--- config.mk ---
export PLATFORM = asap7
export DESIGN_NAME = ita_scroll_text_flat
export DESIGN_NICKNAME = d
export VERILOG_FILES = /design/src/rtl/ita_scroll_text_if.sv /design/src/rtl/ita_scroll_text.sv /design/src/flat_wrapper.sv
export SDC_FILE = /design/constraint.sdc
export NUM_CORES = 1
export LEC_CHECK = 0
export BUFFER_PORTS_ARGS = -buffer_cell BUFx2_ASAP7_75t_R
export CORE_MARGIN = 0.5
export CORE_UTILIZATION = 45
export CORNER = TC
export CTS_BUF_LIST = BUFx8_ASAP7_75t_R BUFx16f_ASAP7_75t_R
export CTS_CLUSTER_DIAMETER = 25
export DETAILED_ROUTE_END_ITERATION = 16
export GPL_TIMING_DRIVEN = 1
export PLACE_DENSITY = 0.6
export REMOVE_ABC_BUFFERS = 1
export SYNTH_ARGS = -nofsm -noshare
export SYNTH_HDL_FRONTEND = slang
export SYNTH_SLANG_ARGS = --single-unit
--- constraint.sdc ---
# times in ps, capacitances in fF
create_clock -name clk -period 1000 [get_ports clk]
set_input_delay 150 -clock clk [delete_from_list [all_inputs] [get_ports clk]]
set_output_delay 150 -clock clk [all_outputs]
set_load 5 [all_outputs]
--- src/rtl/ita_scroll_text_if.sv ---
// Bus bundle for ita_scroll_text (writes, window control, scan readout).
// scroll_dir exists only when ITA_SCROLL_DIR_EN is defined.
interface ita_scroll_text_if;
  logic        wr_en;
  logic [4:0]  wr_addr;
  logic [5:0]  wr_data;
  logic [5:0]  msg_len;
  logic        scroll_en;
  logic [3:0]  digit_idx;
  logic [13:0] segm;
  logic        wrap;
`ifdef ITA_SCROLL_DIR_EN
  logic        scroll_dir;

  modport master (
    output wr_en, wr_addr, wr_data,
    output msg_len, scroll_en,
    output digit_idx, scroll_dir,
    input  segm, wrap
  );

  modport slave (
    input  wr_en, wr_addr, wr_data,
    input  msg_len, scroll_en,
    input  digit_idx, scroll_dir,
    output segm, wrap
  );
`else
  modport master (
    output wr_en, wr_addr, wr_data,
    output msg_len, scroll_en,
    output digit_idx,
    input  segm, wrap
  );

  modport slave (
    input  wr_en, wr_addr, wr_data,
    input  msg_len, scroll_en,
    input  digit_idx,
    output segm, wrap
  );
`endif
endinterface

--- src/rtl/ita_scroll_text.sv ---
// Scrolling message source for the 12-digit 14-segment display mux.
// Define ITA_SCROLL_DIR_EN to add reverse scrolling via scroll_dir.
module ita_scroll_text #(
  parameter int MSG_DEPTH = 32,
  parameter int DIGITS    = 12,
  parameter int TICK_DIV  = 1000000
) (
  input logic              clk,
  input logic              rst_n,
  ita_scroll_text_if.slave bus
);

  localparam int AW =
    (MSG_DEPTH > 1) ? $clog2(MSG_DEPTH) : 1;
  localparam int TW = $clog2(TICK_DIV);
  localparam logic [6:0] DEPTH7 = 7'(MSG_DEPTH);
  localparam logic [6:0] DIG7   = 7'(DIGITS);
  localparam logic [TW-1:0] TLAST =
    TW'(TICK_DIV - 1);

  logic [5:0]    mem [MSG_DEPTH];
  logic [TW-1:0] tick_cnt;
  logic [6:0]    offset;
  logic [13:0]   segm_q;
  logic          wrap_q;

  logic [6:0]    len;
  logic [6:0]    per;
  logic [6:0]    p_raw;
  logic [6:0]    p;
  logic [5:0]    ch;
  logic          tick;
  logic          len_zero;
  logic          blank;
  logic          rev;
  logic [6:0]    off_nxt;
  logic          wrap_nxt;
  logic [13:0]   seg_nxt;

`ifdef ITA_SCROLL_DIR_EN
  assign rev = bus.scroll_dir;
`else
  assign rev = 1'b0;
`endif

  function automatic logic [13:0] enc(
    input logic [5:0] c
  );
    logic [13:0] s;
    unique case (c)
      6'd1:  s = 14'b11101111000000;
      6'd2:  s = 14'b11110001010010;
      6'd3:  s = 14'b10011100000000;
      6'd4:  s = 14'b11110000010010;
      6'd5:  s = 14'b10011110000000;
      6'd6:  s = 14'b10001110000000;
      6'd7:  s = 14'b10111101000000;
      6'd8:  s = 14'b01101111000000;
      6'd9:  s = 14'b10010000010010;
      6'd10: s = 14'b01111000000000;
      6'd11: s = 14'b00001110001100;
      6'd12: s = 14'b00011100000000;
      6'd13: s = 14'b01101100101000;
      6'd14: s = 14'b01101100100100;
      6'd15: s = 14'b11111100000000;
      6'd16: s = 14'b11001111000000;
      6'd17: s = 14'b11111100000100;
      6'd18: s = 14'b11001111000100;
      6'd19: s = 14'b10110111000000;
      6'd20: s = 14'b10000000010010;
      6'd21: s = 14'b01111100000000;
      6'd22: s = 14'b00001100001001;
      6'd23: s = 14'b01101100000101;
      6'd24: s = 14'b00000000101101;
      6'd25: s = 14'b00000000101010;
      6'd26: s = 14'b10010000001001;
      6'd27: s = 14'b11111100001001;
      6'd28: s = 14'b01100000001000;
      6'd29: s = 14'b11011011000000;
      6'd30: s = 14'b11110001000000;
      6'd31: s = 14'b01100111000000;
      6'd32: s = 14'b10110111000000;
      6'd33: s = 14'b10111111000000;
      6'd34: s = 14'b11100000000000;
      6'd35: s = 14'b11111111000000;
      6'd36: s = 14'b11110111000000;
      default: s = 14'b0;
    endcase
    return s;
  endfunction

  always_comb begin
    len = {1'b0, bus.msg_len};
    if (len > DEPTH7) len = DEPTH7;
    per      = len + DIG7;
    len_zero = (len == 7'd0);
    tick     = bus.scroll_en &&
               (tick_cnt == TLAST);
  end

  // Window position in the virtual message
  // (buffer chars, then DIGITS blanks).
  always_comb begin
    p_raw = offset + {3'b0, bus.digit_idx};
    p     = p_raw;
    if (p_raw >= per) p = p_raw - per;
    ch    = mem[p[AW-1:0]];
    blank = ({3'b0, bus.digit_idx} >= DIG7) ||
            len_zero || (p >= len);
    seg_nxt = blank ? 14'b0 : enc(ch);
  end

  // A shrunken message resets the window
  // silently, ahead of any tick.
  always_comb begin
    off_nxt  = offset;
    wrap_nxt = 1'b0;
    if (len_zero || offset >= per) begin
      off_nxt = 7'd0;
    end else if (tick) begin
      if (rev) begin
        wrap_nxt = (offset == 7'd0);
        off_nxt  = (offset == 7'd0) ?
                   per - 7'd1 : offset - 7'd1;
      end else begin
        wrap_nxt = (offset == per - 7'd1);
        off_nxt  = (offset == per - 7'd1) ?
                   7'd0 : offset + 7'd1;
      end
    end
  end

  always_ff @(posedge clk or negedge rst_n) begin
    if (!rst_n) begin
      for (int i = 0; i < MSG_DEPTH; i++)
        mem[i] <= '0;
    end else if (bus.wr_en &&
      ({1'b0, bus.wr_addr} < 6'(MSG_DEPTH))) begin
      mem[bus.wr_addr[AW-1:0]] <= bus.wr_data;
    end
  end

  always_ff @(posedge clk or negedge rst_n) begin
    if (!rst_n) begin
      tick_cnt <= '0;
    end else if (bus.scroll_en) begin
      tick_cnt <= tick ? '0 : tick_cnt + 1'b1;
    end
  end

  always_ff @(posedge clk or negedge rst_n) begin
    if (!rst_n) begin
      offset <= '0;
      wrap_q <= 1'b0;
      segm_q <= '0;
    end else begin
      offset <= off_nxt;
      wrap_q <= wrap_nxt;
      segm_q <= seg_nxt;
    end
  end

  assign bus.segm = segm_q;
  assign bus.wrap = wrap_q;

endmodule
--- src/flat_wrapper.sv ---
// flat-port wrapper written by rule: the top's interface ports become plain ports
module ita_scroll_text_flat 
#(
  parameter int MSG_DEPTH = 32,
  parameter int DIGITS    = 12,
  parameter int TICK_DIV  = 1000000
)
  (clk, rst_n, bus_wr_en, bus_wr_addr, bus_wr_data, bus_msg_len, bus_scroll_en, bus_digit_idx, bus_segm, bus_wrap);
  ita_scroll_text_if bus_i ();
  input logic clk;
  input logic rst_n;
  input wire logic [$bits(bus_i.wr_en)-1:0] bus_wr_en;
  input wire logic [$bits(bus_i.wr_addr)-1:0] bus_wr_addr;
  input wire logic [$bits(bus_i.wr_data)-1:0] bus_wr_data;
  input wire logic [$bits(bus_i.msg_len)-1:0] bus_msg_len;
  input wire logic [$bits(bus_i.scroll_en)-1:0] bus_scroll_en;
  input wire logic [$bits(bus_i.digit_idx)-1:0] bus_digit_idx;
  output wire logic [$bits(bus_i.segm)-1:0] bus_segm;
  output wire logic [$bits(bus_i.wrap)-1:0] bus_wrap;
  assign bus_i.wr_en = bus_wr_en;
  assign bus_i.wr_addr = bus_wr_addr;
  assign bus_i.wr_data = bus_wr_data;
  assign bus_i.msg_len = bus_msg_len;
  assign bus_i.scroll_en = bus_scroll_en;
  assign bus_i.digit_idx = bus_digit_idx;
  assign bus_segm = bus_i.segm;
  assign bus_wrap = bus_i.wrap;
  ita_scroll_text #(.MSG_DEPTH(MSG_DEPTH), .DIGITS(DIGITS), .TICK_DIV(TICK_DIV)) u_core (.clk(clk), .rst_n(rst_n), .bus(bus_i));
endmodule
==> impl_metrics.toml, run 1 <==
[drt]
m2_length_um = 2050
drt_iter0_drc = 370
postRouteAntennaNets = 0
first_pass_iters = 4
via_per_inst = 8.00
wl_m3_um = 2340
wl_m4_um = 469
detail_route.wirelength_um = 4920
dr_total_vias = 15300
route.detailed.drc = 0
wl_per_cell_um = 2.57

[place]
hpwl_um = 3190
place_congestion = 0.589
placed_cells = 1892
pre_cts_ws_ps = 57.3
placed_area_sq_um = 222
io_buffers = 39

[clocking]
clkSlewWorstSetupHoldPaths_ps = 16
clockRootBuffer = "BUFx8"
cts_tree = "done"
postCtsResizedCells = 0
cts_buffers = 15
htreeDepth = 1
clkSinkCount = 233
cts_setup_buffers = 0
cts.path.max_buffers = 3
hold_buffers = 0
clock_latency_ps = 84

[sta]
max_slew_margin_pct = 13.8
slew_viol_final = 0
tightest_slew_ps = 276
fin_crit_ps = 910
timing.final.hold_violations = 0
period_share_pct = 91.0
rsz0062_at_grt = "no"
fmax_mhz = 1100
fin_ws_ps = 89.6
finClkSkew_ps = 7.11
setup_viol = 0
setup_tns_ps = 0

[finish]
drive_above_1_share_pct = 23.4
final.fill_count = 2484
nets = 1777
fin_area_sq_um = 227
diodes = 0
regArea_sq_um = 88.3
multiInputGateArea_sq_um = 107
area_growth_pct = 7.24
stdcell_count = 1916

[power]
power_mw = 0.880
sw_frac_of_total_pct = 33.9
combPwrFrac_pct = 35.0
powerDensity_nw_per_um2 = 3880
p_leak_nw = 150
p_sw_mw = 0.298
vdd_drop_max_mv = 2.48
p_seq_share_pct = 42.0
p_clk_share_pct = 23.0
internal_power_mw = 0.582

[status]
status = "finished clean"

[die]
start_util_pct = 45.4
pin_count = 40
die_w_um = 22.7
dieArea_sq_um = 515
fp.dieH_um = 22.7
rows = 80
fp.coreArea_sq_um = 467

[global_route]
grt_max_degree = 89
grt_pass1_wl_um = 7480
grt_pass1_vias = 13000
grtUsageTotal_pct = 11.4
grt_overflow_total = 0

[setup_path]
cp.required_ps = 1061
cp_max_fo = 84
start_kind = "register"
critPathArrivalTime_ps = 972
r2r-start = "u_core.offset[0]"
end_kind = "register"
path_class = "register to register"
crit_start = "u_core.offset[0]"

[yosys]
synth_area_sq_um = 212
ys_seq_area_share_pct = 41.7
synthDistinctLibCells = 53
synthFlopType = "DFFASRHQNx1"
syn_inst = 1561
yosysWarnings = 1
ys_seq_elements = 233
syn_area_per_cell_sq_um = 0.136
async_flop_share_pct = 100

[run]
drv_cap = 0

[hold_path]
min_path_type = "input port to async pin"
cells by family (layout without fill, tap and decap cells):
family	after synthesis	after routing	synth area share [%]
xor gates and xnor gates	37	37	2.81
and+or+nand+nor	488	488	20.6
other	1	233	0.0207
adders and majority gates	8	8	0.599
buffers and inverters	287	250	7.91
AOI/OAI and AO/OA	507	507	26.4
DFF	233	233	41.7
per-stage QoR:
step / util, % / hold WS [ps]
after floorplan: - / 67.8
after detailed placement: 47.5 / 69.6
after global routing: 48.6 / 70.3
after global placement: 47.5 / 69.6
final: 48.6 / 68.3
after CTS: 48.6 / 69.6
layout by cell type, fill, tap and decap left out, types with 21 or more instances in the layout:
cell type / count
DFFASRHQNx1: 233
TIEHIx1: 233
INVx1: 176
AO21x1: 160
OR3x1: 125
OA21x2: 116
NAND2x1: 103
NOR2x1: 98
OAI21x1: 76
OA211x2: 55
AND3x1: 54
AND2x2: 52
BUFx2: 38
AO33x2: 25
XNOR2x2: 23
OR2x2: 21
Yosys cell counts (4+ instances only):
library cell	instances	area, sq um
BUFx6f	4	0.583
BUFx4f	5	0.583
AO221x1	13	1.90
XOR2x2	13	2.08
AO32x1	9	1.05
AO33x2	25	3.65
OR2x2	21	1.84
BUFx3	23	2.01
OA21x2	116	11.8
OA22x2	5	0.729
AND2x2	52	4.55
NAND2x1	103	9.01
OR4x1	16	1.63
BUFx2	79	5.76
OAI21x1	76	8.86
MAJx2	5	0.656
AOI21x1	7	0.816
AO22x1	6	0.787
DFFASRHQNx1	233	88.3
AO21x1	160	14.0
AND3x1	54	4.72
AOI22x1	9	1.31
OR5x1	4	0.467
INVx1	173	7.57
NOR2x1	98	8.57
OA211x2	55	6.42
AND4x1	8	0.816
XNOR2x2	23	3.69
OR3x1	125	10.9
registers in the layout, indices dropped and copies added, names as in the netlist:
signal,count
u_core.mem,192
u_core.tick_cnt,20
u_core.bus.segm,14
u_core.offset,6
u_core.bus.wrap,1
worst max-delay path, cell delays in order, from the launching register on:
cell and delay (ps):
DFFASRHQNx1 86, INVx1 31, AND2x2 27, FAx1 80
INVx1 24, FAx1 38, OR3x1 28, AOI211x1 21
AO31x2 29, AND4x1 20, OA31x2 33, BUFx6f 31
OR3x1 68, OA211x2 41, OR4x1 47, AOI22x1 48
NAND2x1 54, NAND2x1 36, AO32x1 30, AO221x1 28
power by group through the flow:
stage	Sequential, mW	Clock (mW)	Combinational, mW
floorplan	0.369	0	0.257
global placement	0.375	0	0.304
detailed placement	0.375	0	0.305
CTS	0.370	0.205	0.306
global route	0.374	0.213	0.322
finish	0.370	0.203	0.308
layer usage:
metal / global-route usage [%] / part of all wire, % / vias to the layer above
M7: 0 / 0 / -
M6: 0 / 0 / 0
M5: 1.28 / 1.1 / 0
M4: 1.97 / 9.5 / 41
M3: 22.2 / 48 / 896
M2: 30.8 / 42 / 8858
M1: - / - / 5531
worst paths after layout:
check                                      to  slack, ps  cells after the start
max                        u_core.bus.segm[7]         90                     19
max in group asynchronous      u_core.mem[88]        753                      2
max reg2reg                u_core.bus.segm[7]         90                     19
min reg2reg                    u_core.mem[33]         69                      2
min                            u_core.mem[13]         68                      1
min in group clk               u_core.mem[33]         69                      2
final cells by class:
class	count	share of cell area, %
clock buffer	18	2.16
clock inverter	6	0.141
inverter	176	3.44
multi-input combinational	1040	46.9
sequential	233	38.9
tap	160	2.06
tie	233	4.49
timing repair buffer	50	1.86
Note: power is estimated with default switching activity, not from simulation.
==> inputs of run 2 (changes only) <==
clock period = 1170 ps   (was 1000 ps; I/O delays follow)
==> run 2 against run 1 <==
Effect of this change:
- the flow now finishes with violations (max-slew violations)
- flip-flop and latch count did not move
- register-to-register slack better by 81 ps
- hold slack improved by 1.2 ps
- fmax decreased by 8.9%
- via count grew 0.16%
- critical path depth stayed put
- wire length rose by 0.24%
- clock-buffer cell count increased by 2
- sequential share of layout area down 0.13 points
- sequential power fell by 15%
- largest power group unchanged
==> impl_metrics.toml, run 2 (synthesized netlist as in run 1, its figures left out) <==
[sta]
max_slew_margin_pct = -22.0
slew_viol_final = 53
fin_crit_ps = 1000
finClkSkew_ps = 11.1
fmax_mhz = 1000
timing.final.hold_violations = 0
period_share_pct = 85.4
fin_ws_ps = 170
setup_tns_ps = 0
holdWs_ps = 69.5
rsz0062_at_grt = "no"
setup_viol = 0
tightest_slew_ps = 391

[finish]
stdcell_count = 1916
area_growth_pct = 7.61
fin_area_sq_um = 228
nets = 1776
largest_reg_flops = 192
diodes = 0
final_cell_mix = "DFFASRHQNx1 (233), TIEHIx1 (233), INVx1 (173)"
drive_above_1_share_pct = 23.6
largest_register = "u_core.mem"
final.fill_count = 2429
fin_util_pct = 48.8

[status]
violations = "max-slew violations"
status = "finished with violations"

[clocking]
cts_setup_buffers = 0
cts_tree = "done"
clockRootBuffer = "BUFx8"
clkSinkCount = 233
postCtsResizedCells = 0
cts_buffers = 15
htreeDepth = 1
cts.path.max_buffers = 3
clock_latency_ps = 88
hold_buffers = 0
clkSlewWorstSetupHoldPaths_ps = 18

[power]
internal_power_mw = 0.504
powerDensity_nw_per_um2 = 3350
p_sw_mw = 0.259
p_seq_share_pct = 41.4
p_leak_nw = 152
vdd_drop_max_mv = 1.91
p_clk_share_pct = 24.1
power_mw = 0.763
combPwrFrac_pct = 34.5
sw_frac_of_total_pct = 33.9

[die]
die_w_um = 22.7
rows = 80
dieArea_sq_um = 515
fp.coreArea_sq_um = 467
start_util_pct = 45.4
pin_count = 40
fp.dieH_um = 22.7

[drt]
first_pass_iters = 5
dr_total_vias = 15400
route.detailed.drc = 0
postRouteAntennaNets = 0
drt_iter0_drc = 416
detail_route.wirelength_um = 4930
via_per_inst = 8.01
wl_per_cell_um = 2.57

[setup_path]
r2r-start = "u_core.offset[0]"
cp_max_fo = 108
start_kind = "register"
cp.required_ps = 1249
rrSetupSlack_ps = 170
reg2reg_depth = 19
path_class = "register to register"
r2r-end = "u_core.bus.segm[12]"
end_kind = "register"
critPathArrivalTime_ps = 1078
cp-endpoint = "u_core.bus.segm[12]"
crit_start = "u_core.offset[0]"

[place]
hpwl_um = 3140
place_congestion = 0.561
placed_cells = 1890
pre_cts_ws_ps = 180
placed_area_sq_um = 222
io_buffers = 39

[run]
drv_cap = 0

[global_route]
grt_overflow_total = 0
grt_max_degree = 121
grtUsageTotal_pct = 11.4
grt_pass1_wl_um = 7500
grt_pass1_vias = 13100

[hold_path]
hp-start = "u_core.mem[151]"
min_path_type = "register to register"
[run 2: cell count changes in the layout (fill, tap and decap cells not counted)]
cell / previous run / this run
INVx2: 3 / 4
INVx8: 0 / 1
INVx6: 0 / 1
BUFx24: 0 / 1
BUFx10: 0 / 1
BUFx8: 6 / 8
INVx1: 176 / 173
BUFx3: 5 / 3
INVx3: 2 / 1
BUFx6f: 7 / 6
[run 2: power by group through the flow]
stage / Sequential [mW] / Combinational (mW) / Clock, mW
final: 0.316 / 0.263 / 0.184
after detailed placement: 0.321 / 0.260 / 0
after global routing: 0.319 / 0.275 / 0.193
after global placement: 0.321 / 0.258 / 0
after floorplan: 0.316 / 0.220 / 0
after CTS: 0.317 / 0.261 / 0.186
[run 2: worst min path at each step]
stage | to | cells after the start
floorplan | u_core.mem[151] | 2
global placement | u_core.mem[151] | 2
detailed placement | u_core.mem[151] | 2
CTS | u_core.mem[151] | 2
global route | u_core.mem[163] | 2
finish | u_core.mem[151] | 2
[run 2: worst max-delay path, cell delays in order (launching register included)]
cell         delay, ps
DFFASRHQNx1         84
INVx1               27
AND2x2              29
FAx1                86
INVx1               25
FAx1                31
OR3x1               40
AOI211x1            18
AO31x2              35
AOI221x1            27
OA211x2             45
BUFx10              32
OR3x1               64
AO33x2              50
OA21x2              29
OR4x1               94
AND3x1              51
OR2x2               28
AO222x2             40
AO21x2              24
[run 2: area by class of cell]
type | count | area (sq um) | share of cell area, %
clock buffers | 20 | 5.25 | 2.30
clock inverters | 5 | 0.437 | 0.192
multi-input cells | 1040 | 107 | 46.8
inverters | 176 | 7.80 | 3.43
tie cells | 233 | 10.2 | 4.48
repair buffers | 49 | 4.55 | 2.00
well taps | 160 | 4.67 | 2.05
flip-flops and latches | 233 | 88.3 | 38.8
[run 2: layer usage]
layer,GRT usage (%),up-vias,routed length [um]
M1,-,5529,-
M2,30.6,8805,1990
M3,22.7,965,2400
M4,1.79,52,480
M5,1.10,0,57
M6,0,0,0
M7,0,-,0
==> inputs of run 3 (changes only) <==
CORE_UTILIZATION = 50   (was 45)
PLACE_DENSITY = 0.65   (was 0.6)
==> run 3 against run 2 <==
Effect of this change:
- the flow now finishes without violations
- clock-buffer cell count increased by 17
- flip-flop and latch count stayed put
- non-clock buffer count decreased by 5
- fmax increased by 6.1%
- global-route usage is 0.74 points higher
- critical path depth did not move
- critical path type is now input port to register
- largest cell class unchanged
- highest routed layer unchanged
==> impl_metrics.toml, run 3 (synthesized netlist as in run 1, its figures left out) <==
[clocking]
cts_buffers = 29
htreeDepth = 1
cts_tree = "done"
cts.path.max_buffers = 3
clock_latency_ps = 87
clkSinkCount = 233
postCtsResizedCells = 0
clockRootBuffer = "BUFx8"
clkSlewWorstSetupHoldPaths_ps = 15
hold_buffers = 0
cts_setup_buffers = 0

[sta]
tightest_slew_ps = 288
holdWs_ps = 69.7
setup_viol = 0
period_share_pct = 80.5
fin_crit_ps = 942
finClkSkew_ps = 3.70
slew_viol_final = 0
fmax_mhz = 1060
rsz0062_at_grt = "no"
timing.final.hold_violations = 0
max_slew_margin_pct = 10.1

[hold_path]
hold_path_depth = 2
min_path_type = "register to register"

[place]
place_congestion = 0.589
io_buffers = 39
placed_cells = 1878
hpwl_um = 3000

[drt]
wl_per_cell_um = 2.45
route.detailed.drc = 0
drt_iter0_drc = 411
dr_total_vias = 15300
detail_route.wirelength_um = 4710
postRouteAntennaNets = 0
via_per_inst = 7.98
first_pass_iters = 4

[power]
powerDensity_nw_per_um2 = 3370
combPwrFrac_pct = 34.0
sw_frac_of_total_pct = 32.8
p_clk_share_pct = 24.9
vdd_drop_max_mv = 1.20
p_seq_share_pct = 41.2
p_leak_nw = 150
internal_power_mw = 0.516
p_sw_mw = 0.252

[finish]
diodes = 0
fin_util_pct = 54.1
area_growth_pct = 7.61
largest_reg_flops = 192
stdcell_count = 1923
final_cell_mix = "DFFASRHQNx1 (233), TIEHIx1 (233), INVx1 (178)"
drive_above_1_share_pct = 23.9
final.fill_count = 2201
nets = 1785
largest_register = "u_core.mem"

[setup_path]
cp.depth = 19
r2r-start = "u_core.offset[0]"
cp.required_ps = 1249
reg2reg_depth = 19
path_class = "input port to register"
critPathArrivalTime_ps = 1021
cp_max_fo = 145
crit_start = "bus_digit_idx[0]"
crit_chain = "BUFx2 -> AND2x2 -> FAx1 -> INVx1 -> FAx1 -> OR3x1 -> AOI211x1 -> AO31x2 -> AOI221x1 -> OA211x2 -> BUFx10 -> OR3x1 -> AO33x2 -> OA21x2 -> OR4x1 -> AND3x1 -> OR2x2 -> AO222x2 -> AO21x2"
cp_top_family = "simple AND/OR/NAND/NOR gates"
r2r-end = "u_core.bus.segm[12]"
slowest_delay_ps = 94
start_kind = "input port"
cp-endpoint = "u_core.bus.segm[12]"
rrSetupSlack_ps = 229
end_kind = "register"
worst_path_max_delay_cell = "OR4x1"
critPathBufInv = 3

[run]
drv_cap = 0

[die]
die_w_um = 21.6
fp.dieH_um = 21.6
start_util_pct = 50.3
fp.coreArea_sq_um = 421
pin_count = 40
dieArea_sq_um = 465
rows = 76

[global_route]
grt_pass1_vias = 13500
grtUsageTotal_pct = 12.2
grt_overflow_total = 0
grt_pass1_wl_um = 7300
grt_max_degree = 146

[status]
status = "finished clean"
## run 3: tightest hold or removal path, stage by stage (launching register included)
cell,delay [ps]
DFFASRHQNx1,52
INVx1,10
AO21x1,21
## run 3: final cells by class
class	instances	area [sq um]	area share, %
multi-input combinational	1040	107	46.8
sequential	233	88.3	38.8
timing repair buffer	44	3.59	1.57
clock inverter	8	0.408	0.179
clock buffer	37	6.47	2.84
tie	233	10.2	4.48
tap	152	4.43	1.95
inverter	176	7.80	3.43
## run 3: power groups by stage
stage,combinational [mW],sequential [mW],clock (mW)
floorplan,0.220,0.316,0
global placement,0.256,0.321,0
detailed placement,0.258,0.321,0
CTS,0.259,0.317,0.193
global route,0.272,0.320,0.201
finish,0.261,0.316,0.191
## run 3: routing by layer
layer,GRT usage (%),routed length (um)
M7,0,0
M5,1.76,73
M2,31.8,1870
M3,24.6,2310
M6,0,0
M4,1.75,454
## run 3: how the worst min path moves through the flow
stage                          from               to
finish              u_core.mem[179]  u_core.mem[179]
global route        u_core.mem[179]  u_core.mem[179]
CTS                 u_core.mem[175]  u_core.mem[175]
detailed placement  u_core.mem[175]  u_core.mem[175]
global placement    u_core.mem[175]  u_core.mem[175]
floorplan           u_core.mem[151]  u_core.mem[151]
## run 3: through the flow
step                      setup TNS, ps  power (mW)  setup slack, ps  cell area [sq um]
after CTS                             0       0.769              276                228
after detailed placement              0       0.578              191                221
after global routing                  0       0.793              218                228
after global placement                0       0.577              197                221
final                                 0       0.768              228                228
after floorplan                   -1083       0.536            -89.2                213
